--- src/rtl/booth_digit_accumulator.sv ---
// rtl/booth_digit_accumulator.sv - radix-4 Booth digit decoder and product accumulator
module booth_digit_accumulator #(
  parameter int WIDTH = 32
) (
  input  logic                 clk,
  input  logic                 rst,
  input  logic                 start,
  input  logic [WIDTH-1:0]     x,
  output logic                 busy,
  input  logic                 dig_valid,
  output logic                 dig_ready,
  input  logic [1:0]           dig_op,
  input  logic                 dig_neg,
  output logic                 res_valid,
  input  logic                 res_ready,
  output logic [2*WIDTH-1:0]   product,
  output logic                 err
);

  localparam int NDIG = WIDTH / 2;
  localparam int IDXW = (NDIG > 1) ? $clog2(NDIG) : 1;
  localparam int PW   = 2 * WIDTH;

  typedef enum logic [1:0] {IDLE, ACCUM, DONE} state_t;

  state_t            state, state_nxt;
  logic [IDXW-1:0]   idx;
  logic [PW-1:0]     acc;
  logic [WIDTH-1:0]  x_reg;
  logic              err_reg;
  logic              dig_fire;
  logic              last_dig;
  logic [PW-1:0]     m;
  logic [PW-1:0]     pp;
  logic [PW-1:0]     pp_shift;

  assign dig_fire = dig_valid && (state == ACCUM);
  assign last_dig = (idx == IDXW'(NDIG - 1));
  assign product  = acc;
  assign err      = err_reg;

  // Magnitude is built at full product width so 2X of the most negative X cannot overflow.
  always_comb begin
    m = '0;
    case (dig_op)
      2'b01:   m = {{WIDTH{x_reg[WIDTH-1]}}, x_reg};
      2'b11:   m = {{(WIDTH-1){x_reg[WIDTH-1]}}, x_reg, 1'b0};
      default: m = '0;
    endcase
    pp       = dig_neg ? (~m + PW'(1)) : m;
    pp_shift = pp << {idx, 1'b0};
  end

  always_ff @(posedge clk) begin
    if (rst) state <= IDLE;
    else     state <= state_nxt;
  end

  always_comb begin
    state_nxt = state;
    busy      = 1'b0;
    dig_ready = 1'b0;
    res_valid = 1'b0;
    case (state)
      IDLE: begin
        if (start) state_nxt = ACCUM;
      end
      ACCUM: begin
        busy      = 1'b1;
        dig_ready = 1'b1;
        if (dig_valid && last_dig) state_nxt = DONE;
      end
      DONE: begin
        busy      = 1'b1;
        res_valid = 1'b1;
        if (res_ready) state_nxt = IDLE;
      end
      default: state_nxt = IDLE;
    endcase
  end

  always_ff @(posedge clk) begin
    if (rst) begin
      idx     <= '0;
      acc     <= '0;
      x_reg   <= '0;
      err_reg <= 1'b0;
    end else if (state == IDLE && start) begin
      idx     <= '0;
      acc     <= '0;
      x_reg   <= x;
      err_reg <= 1'b0;
    end else if (dig_fire) begin
      idx <= idx + IDXW'(1);
      acc <= acc + pp_shift;
      if (dig_op == 2'b10) err_reg <= 1'b1;
    end
  end

endmodule

--- config.mk ---
export PLATFORM = asap7
export DESIGN_NAME = booth_digit_accumulator
export DESIGN_NICKNAME = d
export VERILOG_FILES = /design/src/rtl/booth_digit_accumulator.sv
export SDC_FILE = /design/constraint.sdc
export NUM_CORES = 1
export LEC_CHECK = 0
export BUFFER_PORTS_ARGS = -buffer_cell BUFx2_ASAP7_75t_R
export CORE_MARGIN = 0.5
export CORE_UTILIZATION = 64
export CORNER = WC
export DETAILED_ROUTE_END_ITERATION = 6
export GPL_ROUTABILITY_DRIVEN = 0
export PLACE_DENSITY_LB_ADDON = 0.15
export SLEW_MARGIN = 20
export SYNTH_ARGS = -nofsm -noshare
export SYNTH_HDL_FRONTEND = slang
export SYNTH_SLANG_ARGS = --single-unit
--- constraint.sdc ---
# times in ps, capacitances in fF
create_clock -name clk -period 1533 [get_ports clk]
set_clock_uncertainty 20 [all_clocks]
set_input_delay 153.3 -clock clk [delete_from_list [all_inputs] [get_ports clk]]
set_output_delay 153.3 -clock clk [all_outputs]
set_load 0.5 [all_outputs]
; Yosys cells after proc, flatten, opt, wreduce, memory -nomap -nowiden
; Index checks and enable logic that the tools add are counted.
[word_totals]
latch_bits = 0
mem_count = 0
rom_bits = 0
output_inout_bits = 68
elab_cells = 36
ff_bits = 103
ramBits = 0
[classes]
reduce_logical = 8
mul = 0
shifts = 1
add_sub_neg = 3
n_eq_ne = 9
div_mod_pow = 0
bitwise = 1
muxes = 9
magnitude_cmp = 0
[ops]
columns = op, count
row1 = case mux 64 bit (2 select lines), 1
row2 = adder 64 x 1 -> 64 bit (second input constant), 1
row3 = adder 64 bit, 1
row4 = two-way mux 64 bit, 1
row5 = NOT 64 bit, 1
row6 = << shifter 64 x 5 -> 64 bit, 1
row7 = equality test 2 bit (second input constant), 3
row8 = two-way mux 2 bit, 3
row9 = case mux 2 bit (3 select lines), 1
row10 = adder 4 x 1 -> 4 bit (second input constant), 1
row11 = equality test 2 x 1 -> 1 bit (second input constant), 2
row12 = equality test 4 bit (second input constant), 1
row13 = != test 2 bit (second input constant), 2
row14 = OR reduction 2 bit, 2
row15 = logical AND 1 bit, 3
row16 = two-way mux 1 bit, 3
row17 = AND reduction 3 bit, 1
row18 = zero test 2 bit, 1
row19 = != test 2 x 1 -> 1 bit (second input constant), 1
row20 = AND reduction 2 bit, 1

; Logic depth before layout (Yosys ltp)
; Gate-level depths: netlist (run 1).
[logic_depth]
depth_word = 7
depth_mapped = 25
depth_no_buf = 22

; Worst setup path before layout (run 1)
; OpenSTA, ideal clock, no wires.
[synth_timing]
path_kind = register -> register
startpoint = register idx[2]
endpoint = register acc[36], in the netlist product[36]
synth_period_minus_slack_ps = 1262.0
path_buffers = 4
arrival_time_ps = 1212.5
path_stages_with_launch = 25
path_slack_ps = 271.0
required_time_ps = 1483.5
path_cell_list = DFFHQNx1 -> BUFx2 -> AND2x2 -> BUFx2 -> BUFx2 -> BUFx2 -> AND3x1 -> FAx1 -> FAx1 -> FAx1 -> MAJx2 -> INVx1 -> OA31x2 -> AO33x2 -> AO221x1 -> AND5x1 -> OAI21x1 -> OA211x2 -> OA21x2 -> OR4x1 -> AND2x2 -> OA211x2 -> XOR2x2 -> OR3x1 -> AND3x1
[synth_via]
elab_chain_len = 2
[synth_lines]
columns = item, line
row1 = "start, declared", 27  ; logic [IDXW-1:0] idx;
row2 = "start signal, assigned", 94  ; idx <= idx + IDXW'(1);
row3 = << shifter 64 x 5 -> 64 bit, 51  ; pp_shift = pp << {idx, 1'b0};
row4 = adder 64 bit, 95  ; acc <= acc + pp_shift;
row5 = "end signal, assigned", 95
row6 = "end, declared", 28  ; logic [PW-1:0] acc;
; No other way between the ends.
; A chain may end at the register's enable or synchronous reset.

; Worst setup path in the final report (run 1)
[layout_timing]
startpoint = register x_reg[4]
endpoint = register acc[56], in the netlist product[56]
[layout_via]
elab_chain_len = 6
[layout_lines]
columns = item, line
row1 = "start, declared", 29  ; logic [WIDTH-1:0] x_reg;
row2 = "start signal, assigned", 86  ; x_reg <= '0;
row3 = "start signal, assigned", 91  ; x_reg <= x;
row4 = case mux 64 bit (2 select lines) (*), 45  ; case (dig_op)
row5 = NOT 64 bit, 50  ; pp = dig_neg ? (~m + PW'(1)) : m;
row6 = adder 64 x 1 -> 64 bit, 50
row7 = two-way mux 64 bit (*), 50
row8 = << shifter 64 x 5 -> 64 bit (*), 51
row9 = adder 64 bit (*), 95
; Mark *: on every way between the ends. The rest lies on a longest branch, timed or not.

==> results of run 1 <==
[placed cells by master (no fill, tap or decap), types with 10 or more instances in the layout]
cell type	count
AND2x2_ASAP7_75t_R	171
AND3x1_ASAP7_75t_R	130
AND4x1_ASAP7_75t_R	47
AND5x1_ASAP7_75t_R	18
AO211x2_ASAP7_75t_R	27
AO21x1_ASAP7_75t_R	151
AO221x1_ASAP7_75t_R	36
AO22x1_ASAP7_75t_R	11
AO31x2_ASAP7_75t_R	33
AO32x1_ASAP7_75t_R	29
AOI211x1_ASAP7_75t_R	32
AOI21x1_ASAP7_75t_R	60
AOI221x1_ASAP7_75t_R	21
AOI22x1_ASAP7_75t_R	10
BUFx2_ASAP7_75t_R	122
DFFHQNx1_ASAP7_75t_R	99
INVx1_ASAP7_75t_R	124
MAJx2_ASAP7_75t_R	35
NAND2x1_ASAP7_75t_R	156
NAND3x1_ASAP7_75t_R	26
NOR2x1_ASAP7_75t_R	86
NOR3x1_ASAP7_75t_R	24
OA211x2_ASAP7_75t_R	139
OA21x2_ASAP7_75t_R	128
OA22x2_ASAP7_75t_R	15
OA31x2_ASAP7_75t_R	40
OAI21x1_ASAP7_75t_R	96
OR2x2_ASAP7_75t_R	112
OR3x1_ASAP7_75t_R	134
OR4x1_ASAP7_75t_R	56
OR5x1_ASAP7_75t_R	31
XNOR2x2_ASAP7_75t_R	90
XOR2x2_ASAP7_75t_R	11
[stage by stage]
step	instances	hold WS [ps]	power, mW	instance area [sq um]	util, %
2_1_floorplan	2440	79.3	0.216	279	-
3_3_place_gp	2509	81.3	0.232	277	63.9
3_5_place_dp	2511	82.3	0.233	277	64.0
4_1_cts	2526	31.1	0.269	279	64.4
5_1_grt	2530	24.8	0.279	280	64.5
6_report	2530	36.6	0.272	280	64.5
[area by class of cell]
| cell class | count | area (sq um) |
|---|---|---|
| Timing Repair Buffer | 139 | 10.9 |
| Tap cell | 154 | 4.49 |
| Multi-Input combinational cell | 1989 | 227 |
| Inverter | 130 | 5.77 |
| Clock buffer | 11 | 1.24 |
| Fill cell | 2431 | 154 |
| Sequential cell | 103 | 30.1 |
| Clock inverter | 4 | 0.467 |
[how the worst min path moves through the flow]
stage / endpoint / slack, ps / cells after the start
2_1_floorplan: product[5]$_SDFFE_PP0P_ / 79 / 2
3_3_place_gp: product[5]$_SDFFE_PP0P_ / 81 / 2
3_5_place_dp: err$_SDFFE_PP0P_ / 82 / 2
4_1_cts: state[0]$_SDFFE_PP0P_ / 31 / 2
5_1_grt: state[0]$_SDFFE_PP0P_ / 25 / 2
6_report: state[0]$_SDFFE_PP0P_ / 37 / 2
[per-layer routing]
| metal | vias to the layer above | wire length (microns) | global-route usage [%] |
|---|---|---|---|
| M1 | 8915 | - | - |
| M2 | 13200 | 2650 | 44.6 |
| M3 | 2229 | 3590 | 36.3 |
| M4 | 253 | 1130 | 5.91 |
| M5 | 12 | 219 | 3.64 |
| M6 | 4 | 12 | 0.0132 |
| M7 | - | 6 | 0.140 |
[logic make-up after synthesis]
kind of cell               Yosys count  synth area share [%]
AOI/OAI and AO/OA                  850                  39.6
buffers and inverters              348                  8.04
and+or+nand+nor                    995                  33.6
DFF                                103                  10.8
xor gates and xnor gates           106                  6.12
adders and majority gates           38                  1.86
[critical path: stages (launching register included)]
cell and delay, ps:
DFFHQNx1_ASAP7_75t_R 128, INVx1_ASAP7_75t_R 58, OR3x1_ASAP7_75t_R 64, OR3x1_ASAP7_75t_R 76, OAI21x1_ASAP7_75t_R 114, BUFx2_ASAP7_75t_R 76, AND4x1_ASAP7_75t_R 52, OR4x1_ASAP7_75t_R 48
AO221x1_ASAP7_75t_R 54, OA31x2_ASAP7_75t_R 52, AOI211x1_ASAP7_75t_R 48, OR4x1_ASAP7_75t_R 90, OR5x1_ASAP7_75t_R 103, OR5x1_ASAP7_75t_R 77, AO31x2_ASAP7_75t_R 35, AND3x1_ASAP7_75t_R 27
XOR2x2_ASAP7_75t_R 52, AND4x1_ASAP7_75t_R 45, OR2x2_ASAP7_75t_R 30
[power by group through the flow]
stage / clock network, mW / logic, mW / registers [mW]
global route: 0.0402 / 0.167 / 0.0721
CTS: 0.0380 / 0.159 / 0.0717
finish: 0.0377 / 0.162 / 0.0718
global placement: 0 / 0.157 / 0.0743
floorplan: 0 / 0.144 / 0.0726
detailed placement: 0 / 0.159 / 0.0744
==> results.rst, run 1 <==
.. list-table::
   :header-rows: 1

   * - Metric
     - Value
   * - Number of antenna repair diodes
     - 0
   * - Largest register FFs
     - 64
   * - Clock transition at path regs
     - 49 ps
   * - Startpoint of the most critical setup path
     - x_reg[4]$_SDFFE_PP0P_
   * - Crit path arrival time
     - 1351 ps
   * - Total power divided by cell area
     - 971 nW/um^2
   * - # hold bufs at CTS
     - 0
   * - Library cell used as clock root buffer
     - BUFx4_ASAP7_75t_R
   * - Distinct cells, synth
     - 49
   * - Largest net degree at the start of global routing
     - 71
   * - Top FF cell, synth
     - DFFHQNx1_ASAP7_75t_R
   * - Number of core rows
     - 77
   * - Overflow left after global routing
     - 0
   * - # IOs
     - 108
   * - Aggregate negative setup slack
     - 0 ps
   * - Capturing point of the worst reg2reg path
     - product[56]$_SDFFE_PP0P_
   * - Portion of total power attributed to combinational logic
     - 59.7%
   * - Max-slew violation total from the final report
     - 0
   * - Setup WS post-layout
     - 263 ps
   * - Clock latency reported for the late side of the worst-skew pair
     - 117 ps
   * - Antenna violation net count after detailed routing
     - 0
   * - Sequential share of power
     - 26.4%
   * - DR pass1 iterations
     - 4
   * - Total wire length
     - 7610 microns
   * - Sort of element at the end of the critical path
     - flip-flop
   * - Largest cells by area after synthesis
     - DFFHQNx1_ASAP7_75t_R (11%), OA211x2_ASAP7_75t_R (5.8%), AND2x2_ASAP7_75t_R (5.4%)
   * - Number of H-tree branching levels
     - 3
   * - Register bit total from synthesis
     - 103
   * - Peak VDD IR
     - 740 uV
   * - Post-synthesis cell count
     - 2440
   * - Final number of setup-violating endpoints
     - 0
   * - Net Count, Synth
     - 2483
   * - Share of layout cells above drive strength 1
     - 41.5%
   * - Average instance area after synthesis
     - 0.114 sq um
   * - Source of the worst hold timing path
     - rst
   * - Cell-internal power
     - 150 uW
   * - Tightest slew margin relative to the limit
     - 24.2%
   * - Count of max-cap constraint violations
     - 0
   * - Starting utilization of the core area
     - 64.4%
   * - Number of gates resized after CTS
     - 0
   * - Sink Count
     - 103
   * - Die Ht
     - 21.9 microns
   * - Iteration-0 DRC Markers
     - 782
   * - HPWL after DPL
     - 6050 microns
   * - FF-to-FF Start
     - x_reg[4]$_SDFFE_PP0P_
   * - CORE AREA
     - 433 sq um
   * - Wire length of the first global-routing pass
     - 11300 microns
   * - Critical Path Sink
     - product[56]$_SDFFE_PP0P_
   * - RSZ-0062 raised after global routing
     - false
   * - Total Nets Final
     - 2415
   * - Number of cell instances on the worst register-to-register path
     - 18
   * - Path type of the worst setup path
     - flip-flop to flip-flop
   * - Highest Clock Rate
     - 0.787 GHz
   * - Fraction of the cycle the final worst path needs
     - 82.8%
   * - Gr usage total
     - 18.5%
   * - Via count of the first global-routing pass
     - 20800
   * - Slew @ Worst Pin
     - 242 ps
   * - Largest area contributor in the netlist
     - DFFHQNx1_ASAP7_75t_R
   * - Syn Std Cell Area
     - 279 sq um
   * - Hold violation count in the final report
     - 0
   * - Switching component of the power
     - 118 uW
   * - Clock tree from TritonCTS
     - built
   * - Most frequent cells after synthesis
     - BUFx2_ASAP7_75t_R (198), AND2x2_ASAP7_75t_R (171), NAND2x1_ASAP7_75t_R (156), AO21x1_ASAP7_75t_R (151), OA211x2_ASAP7_75t_R (139)
   * - Worst hold-check path type
     - input pin to flip-flop
   * - Count of warnings emitted by yosys
     - 1
   * - Remaining DRCs
     - 0
   * - Area fraction of the dominant cell type after synthesis
     - 10.8%
   * - Share of total power consumed by net switching
     - 43.4%
   * - Per-cell via count in the routed design
     - 9.72
   * - Data required time of the worst path
     - 1614 ps
   * - Leakage Power
     - 3500 nW
   * - Input/output buffers
     - 107
   * - Result of the run
     - finished clean
   * - Crit path max fanout
     - 17
   * - DR WL/cell
     - 3.01 microns
   * - Setup slack on the worst flop-to-flop path
     - 263 ps
   * - # Post-CTS Setup Buffers
     - 0
   * - DIE AREA
     - 479 sq um
   * - Area growth, synth to finish
     - 0.193%
   * - Die boundary width
     - 21.9 microns
   * - Worst slack after detailed placement
     - 159 ps
   * - TritonCTS buffer count
     - 9
   * - Startpoint types
     - flip-flop
   * - Time the final worst path needs with I/O delays and setup
     - 1270 ps
   * - Ys async rst share
     - 0%
   * - Register area share after synthesis
     - 10.8%
   * - Clk network pwr share
     - 13.9%
   * - Maximum clock path buffer count
     - 2
   * - Most numerous cell in the Yosys netlist
     - BUFx2_ASAP7_75t_R
   * - Total via count after detailed routing
     - 24600
Note: power is estimated with default switching activity, not from simulation.
==> run 2, diff against run 1 <==
--- a/config.mk
+++ b/config.mk
@@ -5,9 +5,10 @@
 export SDC_FILE = /design/constraint.sdc
 export NUM_CORES = 1
 export LEC_CHECK = 0
+export ABC_AREA = 1
 export BUFFER_PORTS_ARGS = -buffer_cell BUFx2_ASAP7_75t_R
 export CORE_MARGIN = 0.5
-export CORE_UTILIZATION = 64
+export CORE_UTILIZATION = 58
 export CORNER = WC
 export DETAILED_ROUTE_END_ITERATION = 6
 export GPL_ROUTABILITY_DRIVEN = 0
==> constraint.sdc (replaced) <==
# times in ps, capacitances in fF
create_clock -name clk -period 1090 [get_ports clk]
set_clock_uncertainty 20 [all_clocks]
set_input_delay 109 -clock clk [delete_from_list [all_inputs] [get_ports clk]]
set_output_delay 109 -clock clk [all_outputs]
set_load 0.5 [all_outputs]
==> run 2 against run 1 <==
Cell area up 17%. Hold slack worse by 3.1 ps. Global-route usage down 1.5 points. Synthesized cell count up 5.1%. Sequential share of layout area down 1.6 points. Register-to-register slack worse by 220 ps. Largest power group unchanged.
==> results.rst, run 2 <==
.. list-table::
   :header-rows: 1

   * - Metric
     - Value
   * - Max-slew violation total from the final report
     - 0 (unchanged)
   * - Peak VDD IR
     - 1460 uV (+97%)
   * - Most used cell, CP
     - AOI21x1_ASAP7_75t_R
   * - TritonCTS buffer count
     - 9 (unchanged)
   * - CORE AREA
     - 478 sq um (+10%)
   * - Crit path arrival time
     - 1094 ps (-256 ps)
   * - Library cell used as clock root buffer
     - BUFx8_ASAP7_75t_R
   * - Sink Count
     - 103 (unchanged)
   * - DIE AREA
     - 526 sq um (+9.9%)
   * - # hold bufs at CTS
     - 0 (unchanged)
   * - Clock latency reported for the late side of the worst-skew pair
     - 89 ps (-28 ps)
   * - Setup slack on the worst flop-to-flop path
     - 41 ps (-222 ps)
   * - Iteration-0 DRC Markers
     - 335 (-57%)
   * - Aggregate negative setup slack
     - 0 ps (unchanged)
   * - Via count of the first global-routing pass
     - 22200 (+6.9%)
   * - RSZ-0062 raised after global routing
     - false
   * - Count of filler cells inserted in the layout
     - 2733 (+12%)
   * - Fraction of the cycle the final worst path needs
     - 96.3%
   * - Input/output buffers
     - 107 (unchanged)
   * - Share of layout cells above drive strength 1
     - 33.8% (-7.7 points)
   * - Register area share after synthesis
     - 10.8% (about the same)
   * - Number of H-tree branching levels
     - 3 (unchanged)
   * - Antenna violation net count after detailed routing
     - 0 (unchanged)
   * - Most numerous cell in the Yosys netlist
     - AOI21x1_ASAP7_75t_R
   * - Capturing point of the worst reg2reg path
     - product[54]$_SDFFE_PP0P_
   * - Time the final worst path needs with I/O delays and setup
     - 1049 ps
   * - Instance area after placement
     - 324 sq um (+17%)
   * - Critical Path Sink
     - product[53]$_SDFFE_PP0P_
   * - Cell area after layout
     - 328 sq um (+17%)
   * - Overflow left after global routing
     - 0 (unchanged)
   * - HPWL after DPL
     - 6420 microns (+6.0%)
   * - Largest cells by area after synthesis
     - AOI21x1_ASAP7_75t_R (17%), OAI21x1_ASAP7_75t_R (16%), DFFHQNx1_ASAP7_75t_R (11%)
   * - Largest area contributor in the netlist
     - AOI21x1_ASAP7_75t_R
   * - Highest Clock Rate
     - 0.953 GHz
   * - Leakage Power
     - 4190 nW (+20%)
   * - Path type of the worst setup path
     - input pin to flip-flop
   * - Syn Std Cell Area
     - 279 sq um (about the same)
   * - Net Count, Synth
     - 2608 (+5.0%)
   * - Number of antenna repair diodes
     - 0 (unchanged)
   * - Die Ht
     - 22.9 microns (+4.8%)
   * - Total wire length
     - 7360 microns (-3.2%)
   * - Worst hold margin
     - 33.5 ps (-3.06 ps)
   * - Distinct cells, synth
     - 37 (-24%)
   * - Sum of M3 wire segment lengths after detailed routing
     - 3960 microns (+10%)
   * - DR WL/cell
     - 2.24 microns (-25%)
   * - Area growth, synth to finish
     - 17.4%
   * - Clock transition at path regs
     - 32 ps (-17 ps)
   * - Tightest slew margin relative to the limit
     - 13.7% (-11 points)
   * - Number of core rows
     - 81 (+5.2%)
   * - DR pass1 iterations
     - 5 (+1)
   * - M4 wire len
     - 594 microns (-47%)
   * - # Post-CTS Setup Buffers
     - 0 (unchanged)
   * - Count of warnings emitted by yosys
     - 1 (unchanged)
   * - Remaining DRCs
     - 0 (unchanged)
   * - Wire length of the first global-routing pass
     - 11500 microns (+1.4%)
   * - Number of gates resized after CTS
     - 0 (unchanged)
   * - Per-cell via count in the routed design
     - 7.40 (-24%)
   * - Final number of setup-violating endpoints
     - 0 (unchanged)
   * - Standard cell with the maximum stage delay on the critical path
     - BUFx5_ASAP7_75t_R
   * - Combined area of the multi-input logic cells
     - 223 sq um (-1.6%)
   * - Post-synthesis cell count
     - 2565 (+5.1%)
   * - Startpoint of the most critical setup path
     - dig_op[1]
   * - Hold violation count in the final report
     - 0 (unchanged)
   * - Data required time of the worst path
     - 1135 ps (-479 ps)
   * - Sequential Area
     - 30.2 sq um (about the same)
   * - Total via count after detailed routing
     - 24300 (-1.2%)
   * - Ys async rst share
     - 0% (unchanged)
   * - Average instance area after synthesis
     - 0.109 sq um (-4.9%)
   * - Count of max-cap constraint violations
     - 0 (unchanged)
   * - Most frequent standard cell in the layout excluding fill and tap cells
     - BUFx2_ASAP7_75t_R
   * - Largest register FFs
     - 64 (unchanged)
   * - Maximum clock path buffer count
     - 2 (unchanged)
   * - Sort of element at the end of the critical path
     - flip-flop
   * - Starting utilization of the core area
     - 58.4% (-6.1 points)
   * - Largest stage delay on the critical path
     - 59 ps (-69 ps)
   * - Top FF cell, synth
     - DFFHQNx1_ASAP7_75t_R
   * - FF-to-FF Start
     - x_reg[3]$_SDFFE_PP0P_
   * - Setup WS post-layout
     - 40.7 ps (-222 ps)
   * - Overall power consumption
     - 561 uW (+110%)
   * - Register bit total from synthesis
     - 103 (unchanged)
   * - Die boundary width
     - 22.9 microns (+4.8%)
   * - Clock tree from TritonCTS
     - built
   * - Worst slack after detailed placement
     - -38.0 ps (-197 ps)
   * - Gr usage total
     - 17.0% (-1.5 points)
   * - Largest net degree at the start of global routing
     - 54 (-24%)
   * - Result of the run
     - finished clean
   * - Total power divided by cell area
     - 1710 nW/um^2 (+76%)
   * - Most frequent cells after synthesis
     - AOI21x1_ASAP7_75t_R (403), OAI21x1_ASAP7_75t_R (386), NAND2x1_ASAP7_75t_R (310), INVx1_ASAP7_75t_R (302), NOR2x1_ASAP7_75t_R (298)
   * - Slew @ Worst Pin
     - 276 ps (+33.7 ps)
   * - M2 Wirelength
     - 2610 microns (-1.2%)
   * - # IOs
     - 108 (unchanged)
   * - Worst hold-check path type
     - input pin to flip-flop
   * - Total Nets Final
     - 3160 (+31%)
   * - Top library cells by usage in the layout, fill and taps aside
     - BUFx2_ASAP7_75t_R (550), AOI21x1_ASAP7_75t_R (403), OAI21x1_ASAP7_75t_R (386), NAND2x1_ASAP7_75t_R (310), NOR2x1_ASAP7_75t_R (298)
   * - Area fraction of the dominant cell type after synthesis
     - 16.8% (+6.1 points)
   * - Crit path max fanout
     - 11 (-6)
   * - Startpoint types
     - input pin
   * - Cell count of the worst hold path
     - 2 (unchanged)
   * - Number of cell instances on the worst register-to-register path
     - 24 (+6)
## run 2: through the flow
step	util, %	instances
after floorplan	-	2565
after global placement	67.8	3264
after detailed placement	67.8	3264
after CTS	68.4	3279
after global routing	68.5	3283
final	68.5	3283
## run 2: how the worst min path moves through the flow
stage                     startpoint  slack (ps)                endpoint
CTS                            x[27]          29  x_reg[27]$_SDFFE_PP0P_
floorplan           err$_SDFFE_PP0P_          80        err$_SDFFE_PP0P_
global route                   x[26]          27  x_reg[26]$_SDFFE_PP0P_
finish                         x[27]          34  x_reg[27]$_SDFFE_PP0P_
detailed placement  err$_SDFFE_PP0P_          83        err$_SDFFE_PP0P_
global placement    err$_SDFFE_PP0P_          82        err$_SDFFE_PP0P_
## run 2: worst max-delay path, delay by kind of cell
family / cells / cell delay [ps]
and+or+nand+nor: 12 / 426
buffers and inverters: 6 / 250
AOI/OAI and AO/OA: 10 / 296
## run 2: where the power goes
part           internal [mW]  switching [mW]
Sequential            0.0946         0.00601
Clock                 0.0369          0.0341
Combinational          0.159           0.226
Total                  0.291           0.266
## run 2: cells by family after synthesis
kind of cell / after synthesis / share of synthesized area [%]
AND/OR/NAND/NOR: 931 / 34.5
buffers and inverters: 436 / 9.34
adder cells (fa/ha/maj): 3 / 0.219
XOR/XNOR: 57 / 3.29
flip-flops: 103 / 10.8
AO/OA/AOI/OAI: 1035 / 41.9
## run 2: area by class of cell
cell class	instances	area share (%)
clock inverters	1	0.0223
multi-input cells	2026	68.1
well taps	162	1.44
clock buffers	14	0.783
flip-flops and latches	103	9.20
repair buffers	662	16.1
inverters	315	4.39
## run 2: layer usage
layer  track usage, %  vias up  share of wire (%)
M1                  -     9602                  -
M2               38.1    13300                 36
M3               37.7     1223                 54
M4               2.71      149                8.1
M5               3.27        0                2.6
M6                  0        0                  0
M7                  0        -                  0
==> run 3, diff against run 2 <==
--- a/config.mk
+++ b/config.mk
@@ -5,7 +5,6 @@
 export SDC_FILE = /design/constraint.sdc
 export NUM_CORES = 1
 export LEC_CHECK = 0
-export ABC_AREA = 1
 export BUFFER_PORTS_ARGS = -buffer_cell BUFx2_ASAP7_75t_R
 export CORE_MARGIN = 0.5
 export CORE_UTILIZATION = 58
==> run 3 against run 2 <==
Die area is the same. Highest routed layer unchanged. Non-clock buffer count grew 188. Combinational power shrank 25%. The flow now finishes with violations (setup timing). Sequential power hardly changed. Critical endpoint is now product[58]$_SDFFE_PP0P_. Hold slack got worse by 15 ps.
==> results.rst, run 3 (synthesized netlist as in run 1, its figures left out) <==
.. list-table::
   :header-rows: 1

   * - Metric
     - Value
   * - Result of the run
     - finished, violations left
   * - Violated checks
     - setup timing
   * - Via count of the first global-routing pass
     - 24700 (+11%)
   * - Data required time of the worst path
     - 1141 ps (+6 ps)
   * - Setup WS post-layout
     - -46.7 ps (-87.4 ps)
   * - Time the final worst path needs with I/O delays and setup
     - 1137 ps (+87.4 ps)
   * - Iteration-0 DRC Markers
     - 673 (+100%)
   * - Number of cells in the design after placement
     - 3180 (-2.6%)
   * - Peak VDD IR
     - 1350 uV (-7.2%)
   * - Sequential Area
     - 30.1 sq um (about the same)
   * - Largest net degree at the start of global routing
     - 72 (+33%)
   * - Number of cell instances on the worst register-to-register path
     - 25 (+4.2%)
   * - Total Nets Final
     - 3126 (-1.1%)
   * - Startpoint types
     - flip-flop
   * - Highest Clock Rate
     - 0.880 GHz (-7.7%)
   * - Fraction of the cycle the final worst path needs
     - 104% (+8.0 points)
   * - Max-slew violation total from the final report
     - 0 (unchanged)
   * - Top Layer Used
     - M5
   * - Cell count of the worst hold path
     - 2 (unchanged)
   * - Count of max-cap constraint violations
     - 0 (unchanged)
   * - Number of H-tree branching levels
     - 3 (unchanged)
   * - Antenna violation net count after detailed routing
     - 0 (unchanged)
   * - Top library cells by usage in the layout, fill and taps aside
     - BUFx2_ASAP7_75t_R (675), AND2x2_ASAP7_75t_R (168), NAND2x1_ASAP7_75t_R (153), AO21x1_ASAP7_75t_R (146), OA211x2_ASAP7_75t_R (139)
   * - Sum of M3 wire segment lengths after detailed routing
     - 4630 microns (+17%)
   * - Worst hold-check path type
     - input pin to flip-flop
   * - Path type of the worst setup path
     - flip-flop to flip-flop
   * - Tightest slew margin relative to the limit
     - 13.8% (+0.061 points)
   * - Share of total power consumed by net switching
     - 40.0% (-7.4 points)
   * - Slew @ Worst Pin
     - 276 ps (-0.195 ps)
   * - Crit path arrival time
     - 1187 ps (+93 ps)
   * - Input/output buffers
     - 107 (unchanged)
   * - Switching component of the power
     - 187 uW (-30%)
   * - HPWL after DPL
     - 7070 microns (+10%)
   * - Number of core rows
     - 81 (unchanged)
   * - M4 wire len
     - 1050 microns (+77%)
   * - Remaining DRCs
     - 0 (unchanged)
   * - DR pass1 iterations
     - 6 (+1)
   * - Clock tree from TritonCTS
     - built
   * - Most frequent standard cell in the layout excluding fill and tap cells
     - BUFx2_ASAP7_75t_R
   * - Total via count after detailed routing
     - 27700 (+14%)
   * - Crit path max fanout
     - 4 (-7)
   * - Gr usage total
     - 19.2% (+2.2 points)
   * - Portion of total power attributed to combinational logic
     - 62.9% (-6.5 points)
   * - Count of filler cells inserted in the layout
     - 2641 (-3.4%)
   * - RSZ-0062 raised after global routing
     - true
   * - Share of layout cells above drive strength 1
     - 56.0% (+22 points)
   * - DIE AREA
     - 526 sq um (unchanged)
   * - M2 Wirelength
     - 2690 microns (+2.8%)
   * - Die Ht
     - 22.9 microns (unchanged)
   * - Sequential share of power
     - 21.5% (+3.5 points)
   * - Finished Layout Cells
     - 3250 (-1.0%)
   * - Die boundary width
     - 22.9 microns (unchanged)
   * - CORE AREA
     - 478 sq um (unchanged)
   * - Area growth, synth to finish
     - 21.6%
   * - Final number of setup-violating endpoints
     - 31 (+31)
   * - Largest register FFs
     - 64 (unchanged)
   * - Total power divided by cell area
     - 1380 nW/um^2 (-20%)
   * - Number of antenna repair diodes
     - 0 (unchanged)
   * - Wire length of the first global-routing pass
     - 12900 microns (+13%)
   * - Combined area of the multi-input logic cells
     - 228 sq um (+2.2%)
   * - Hold violation count in the final report
     - 0 (unchanged)
   * - # hold bufs at CTS
     - 0 (unchanged)
   * - TritonCTS buffer count
     - 9 (unchanged)
   * - Library cell used as clock root buffer
     - BUFx8_ASAP7_75t_R
   * - Worst hold margin
     - 18.4 ps (-15.2 ps)
   * - Leakage Power
     - 4700 nW (+12%)
   * - # IOs
     - 108 (unchanged)
   * - Sort of element at the end of the critical path
     - flip-flop
   * - Sink Count
     - 103 (unchanged)
   * - Clock latency reported for the late side of the worst-skew pair
     - 91 ps (+2 ps)
   * - Cell-internal power
     - 275 uW (-5.4%)
   * - Total wire length
     - 8670 microns (+18%)
   * - Maximum clock path buffer count
     - 2 (unchanged)
   * - Overflow left after global routing
     - 0 (unchanged)
   * - DR WL/cell
     - 2.67 microns (+19%)
   * - Per-cell via count in the routed design
     - 8.52 (+15%)
   * - Starting utilization of the core area
     - 58.4% (about the same)
   * - Clk network pwr share
     - 15.6% (+2.9 points)
   * - Clock transition at path regs
     - 35 ps (+3 ps)
==> run 3: cell types whose count changed in the layout (fill, tap and decap cells not counted), sizes merged, moves of 131 or more <==
| cell | delta |
|---|---|
| OR3 | +131 |
| BUF | +185 |
| AOI21 | -343 |
| INV | -185 |
| OAI21 | -290 |
| NOR2 | -226 |
| NAND2 | -193 |
| OA211 | +133 |
==> run 3: critical path: stages (launching register included) <==
cell and delay (ps):
DFFHQNx1_ASAP7_75t_R 95, BUFx3_ASAP7_75t_R 44, BUFx6f_ASAP7_75t_R 27, OA211x2_ASAP7_75t_R 60, BUFx3_ASAP7_75t_R 33, OR2x2_ASAP7_75t_R 36, XNOR2x2_ASAP7_75t_R 45, OA211x2_ASAP7_75t_R 61
FAx1_ASAP7_75t_R 48, MAJx2_ASAP7_75t_R 52, INVx2_ASAP7_75t_R 10, OA31x2_ASAP7_75t_R 38, AO33x2_ASAP7_75t_R 65, BUFx3_ASAP7_75t_R 31, AOI221x1_ASAP7_75t_R 21, OR4x1_ASAP7_75t_R 35
AO211x2_ASAP7_75t_R 46, AO211x2_ASAP7_75t_R 45, AO31x2_ASAP7_75t_R 38, AO21x2_ASAP7_75t_R 42, BUFx3_ASAP7_75t_R 31, AO211x2_ASAP7_75t_R 49, AND3x1_ASAP7_75t_R 43, AOI211x1_ASAP7_75t_R 20
XNOR2x2_ASAP7_75t_R 50, AND2x2_ASAP7_75t_R 28
==> run 3: stage by stage <==
| step | utilization, % | instance area [sq um] | TNS (ps) | worst slack [ps] | total power [mW] |
|---|---|---|---|---|---|
| final | 71.0 | 339 | -586 | -46.7 | 0.467 |
| after global routing | 71.0 | 339 | -1277 | -66.6 | 0.478 |
| after CTS | 70.6 | 338 | -277 | -32.5 | 0.460 |
| after detailed placement | 68.9 | 330 | -2003 | -79.8 | 0.384 |
| after global placement | 68.9 | 330 | -1721 | -73.2 | 0.380 |
| after floorplan | - | 280 | -848 | -97.6 | 0.304 |
==> run 3: repair_timing <==
item,in CTS,in global routing
setup endpoints to repair,29,35
resized for setup,46,27
gates cloned,1,0
pin swaps,102,73
setup buffers,37,18
==> run 3: power by group through the flow <==
stage	sequential (mW)	combinational [mW]	clock (mW)
detailed placement	0.104	0.280	0
CTS	0.100	0.287	0.0729
floorplan	0.102	0.202	0
global placement	0.104	0.277	0
global route	0.101	0.302	0.0755
finish	0.101	0.293	0.0728
==> run 3: final timing paths <==
check,from,endpoint,slack [ps]
setup reg to reg,x_reg[1]$_SDFFE_PP0P_,product[58]$_SDFFE_PP0P_,-47
hold / removal,rst,state[0]$_SDFFE_PP0P_,18
setup / recovery,x_reg[1]$_SDFFE_PP0P_,product[58]$_SDFFE_PP0P_,-47
hold reg to reg,err$_SDFFE_PP0P_,err$_SDFFE_PP0P_,83
==> run 3: cell type report <==
class	count	share of cell area [%]
multi-input combinational	1989	67.2
timing repair buffer	850	19.8
sequential	103	8.87
inverter	130	1.71
tap	162	1.39
clock buffer	11	0.627
clock inverter	5	0.438
==> run 3: per-layer routing <==
| layer | up-vias | global-route usage, % |
|---|---|---|
| M2 | 15000 | 40.4 |
| M6 | 0 | 0 |
| M4 | 237 | 3.55 |
| M3 | 2095 | 43.4 |
| M5 | 0 | 4.85 |
| M1 | 10300 | - |
| M7 | - | 0 |
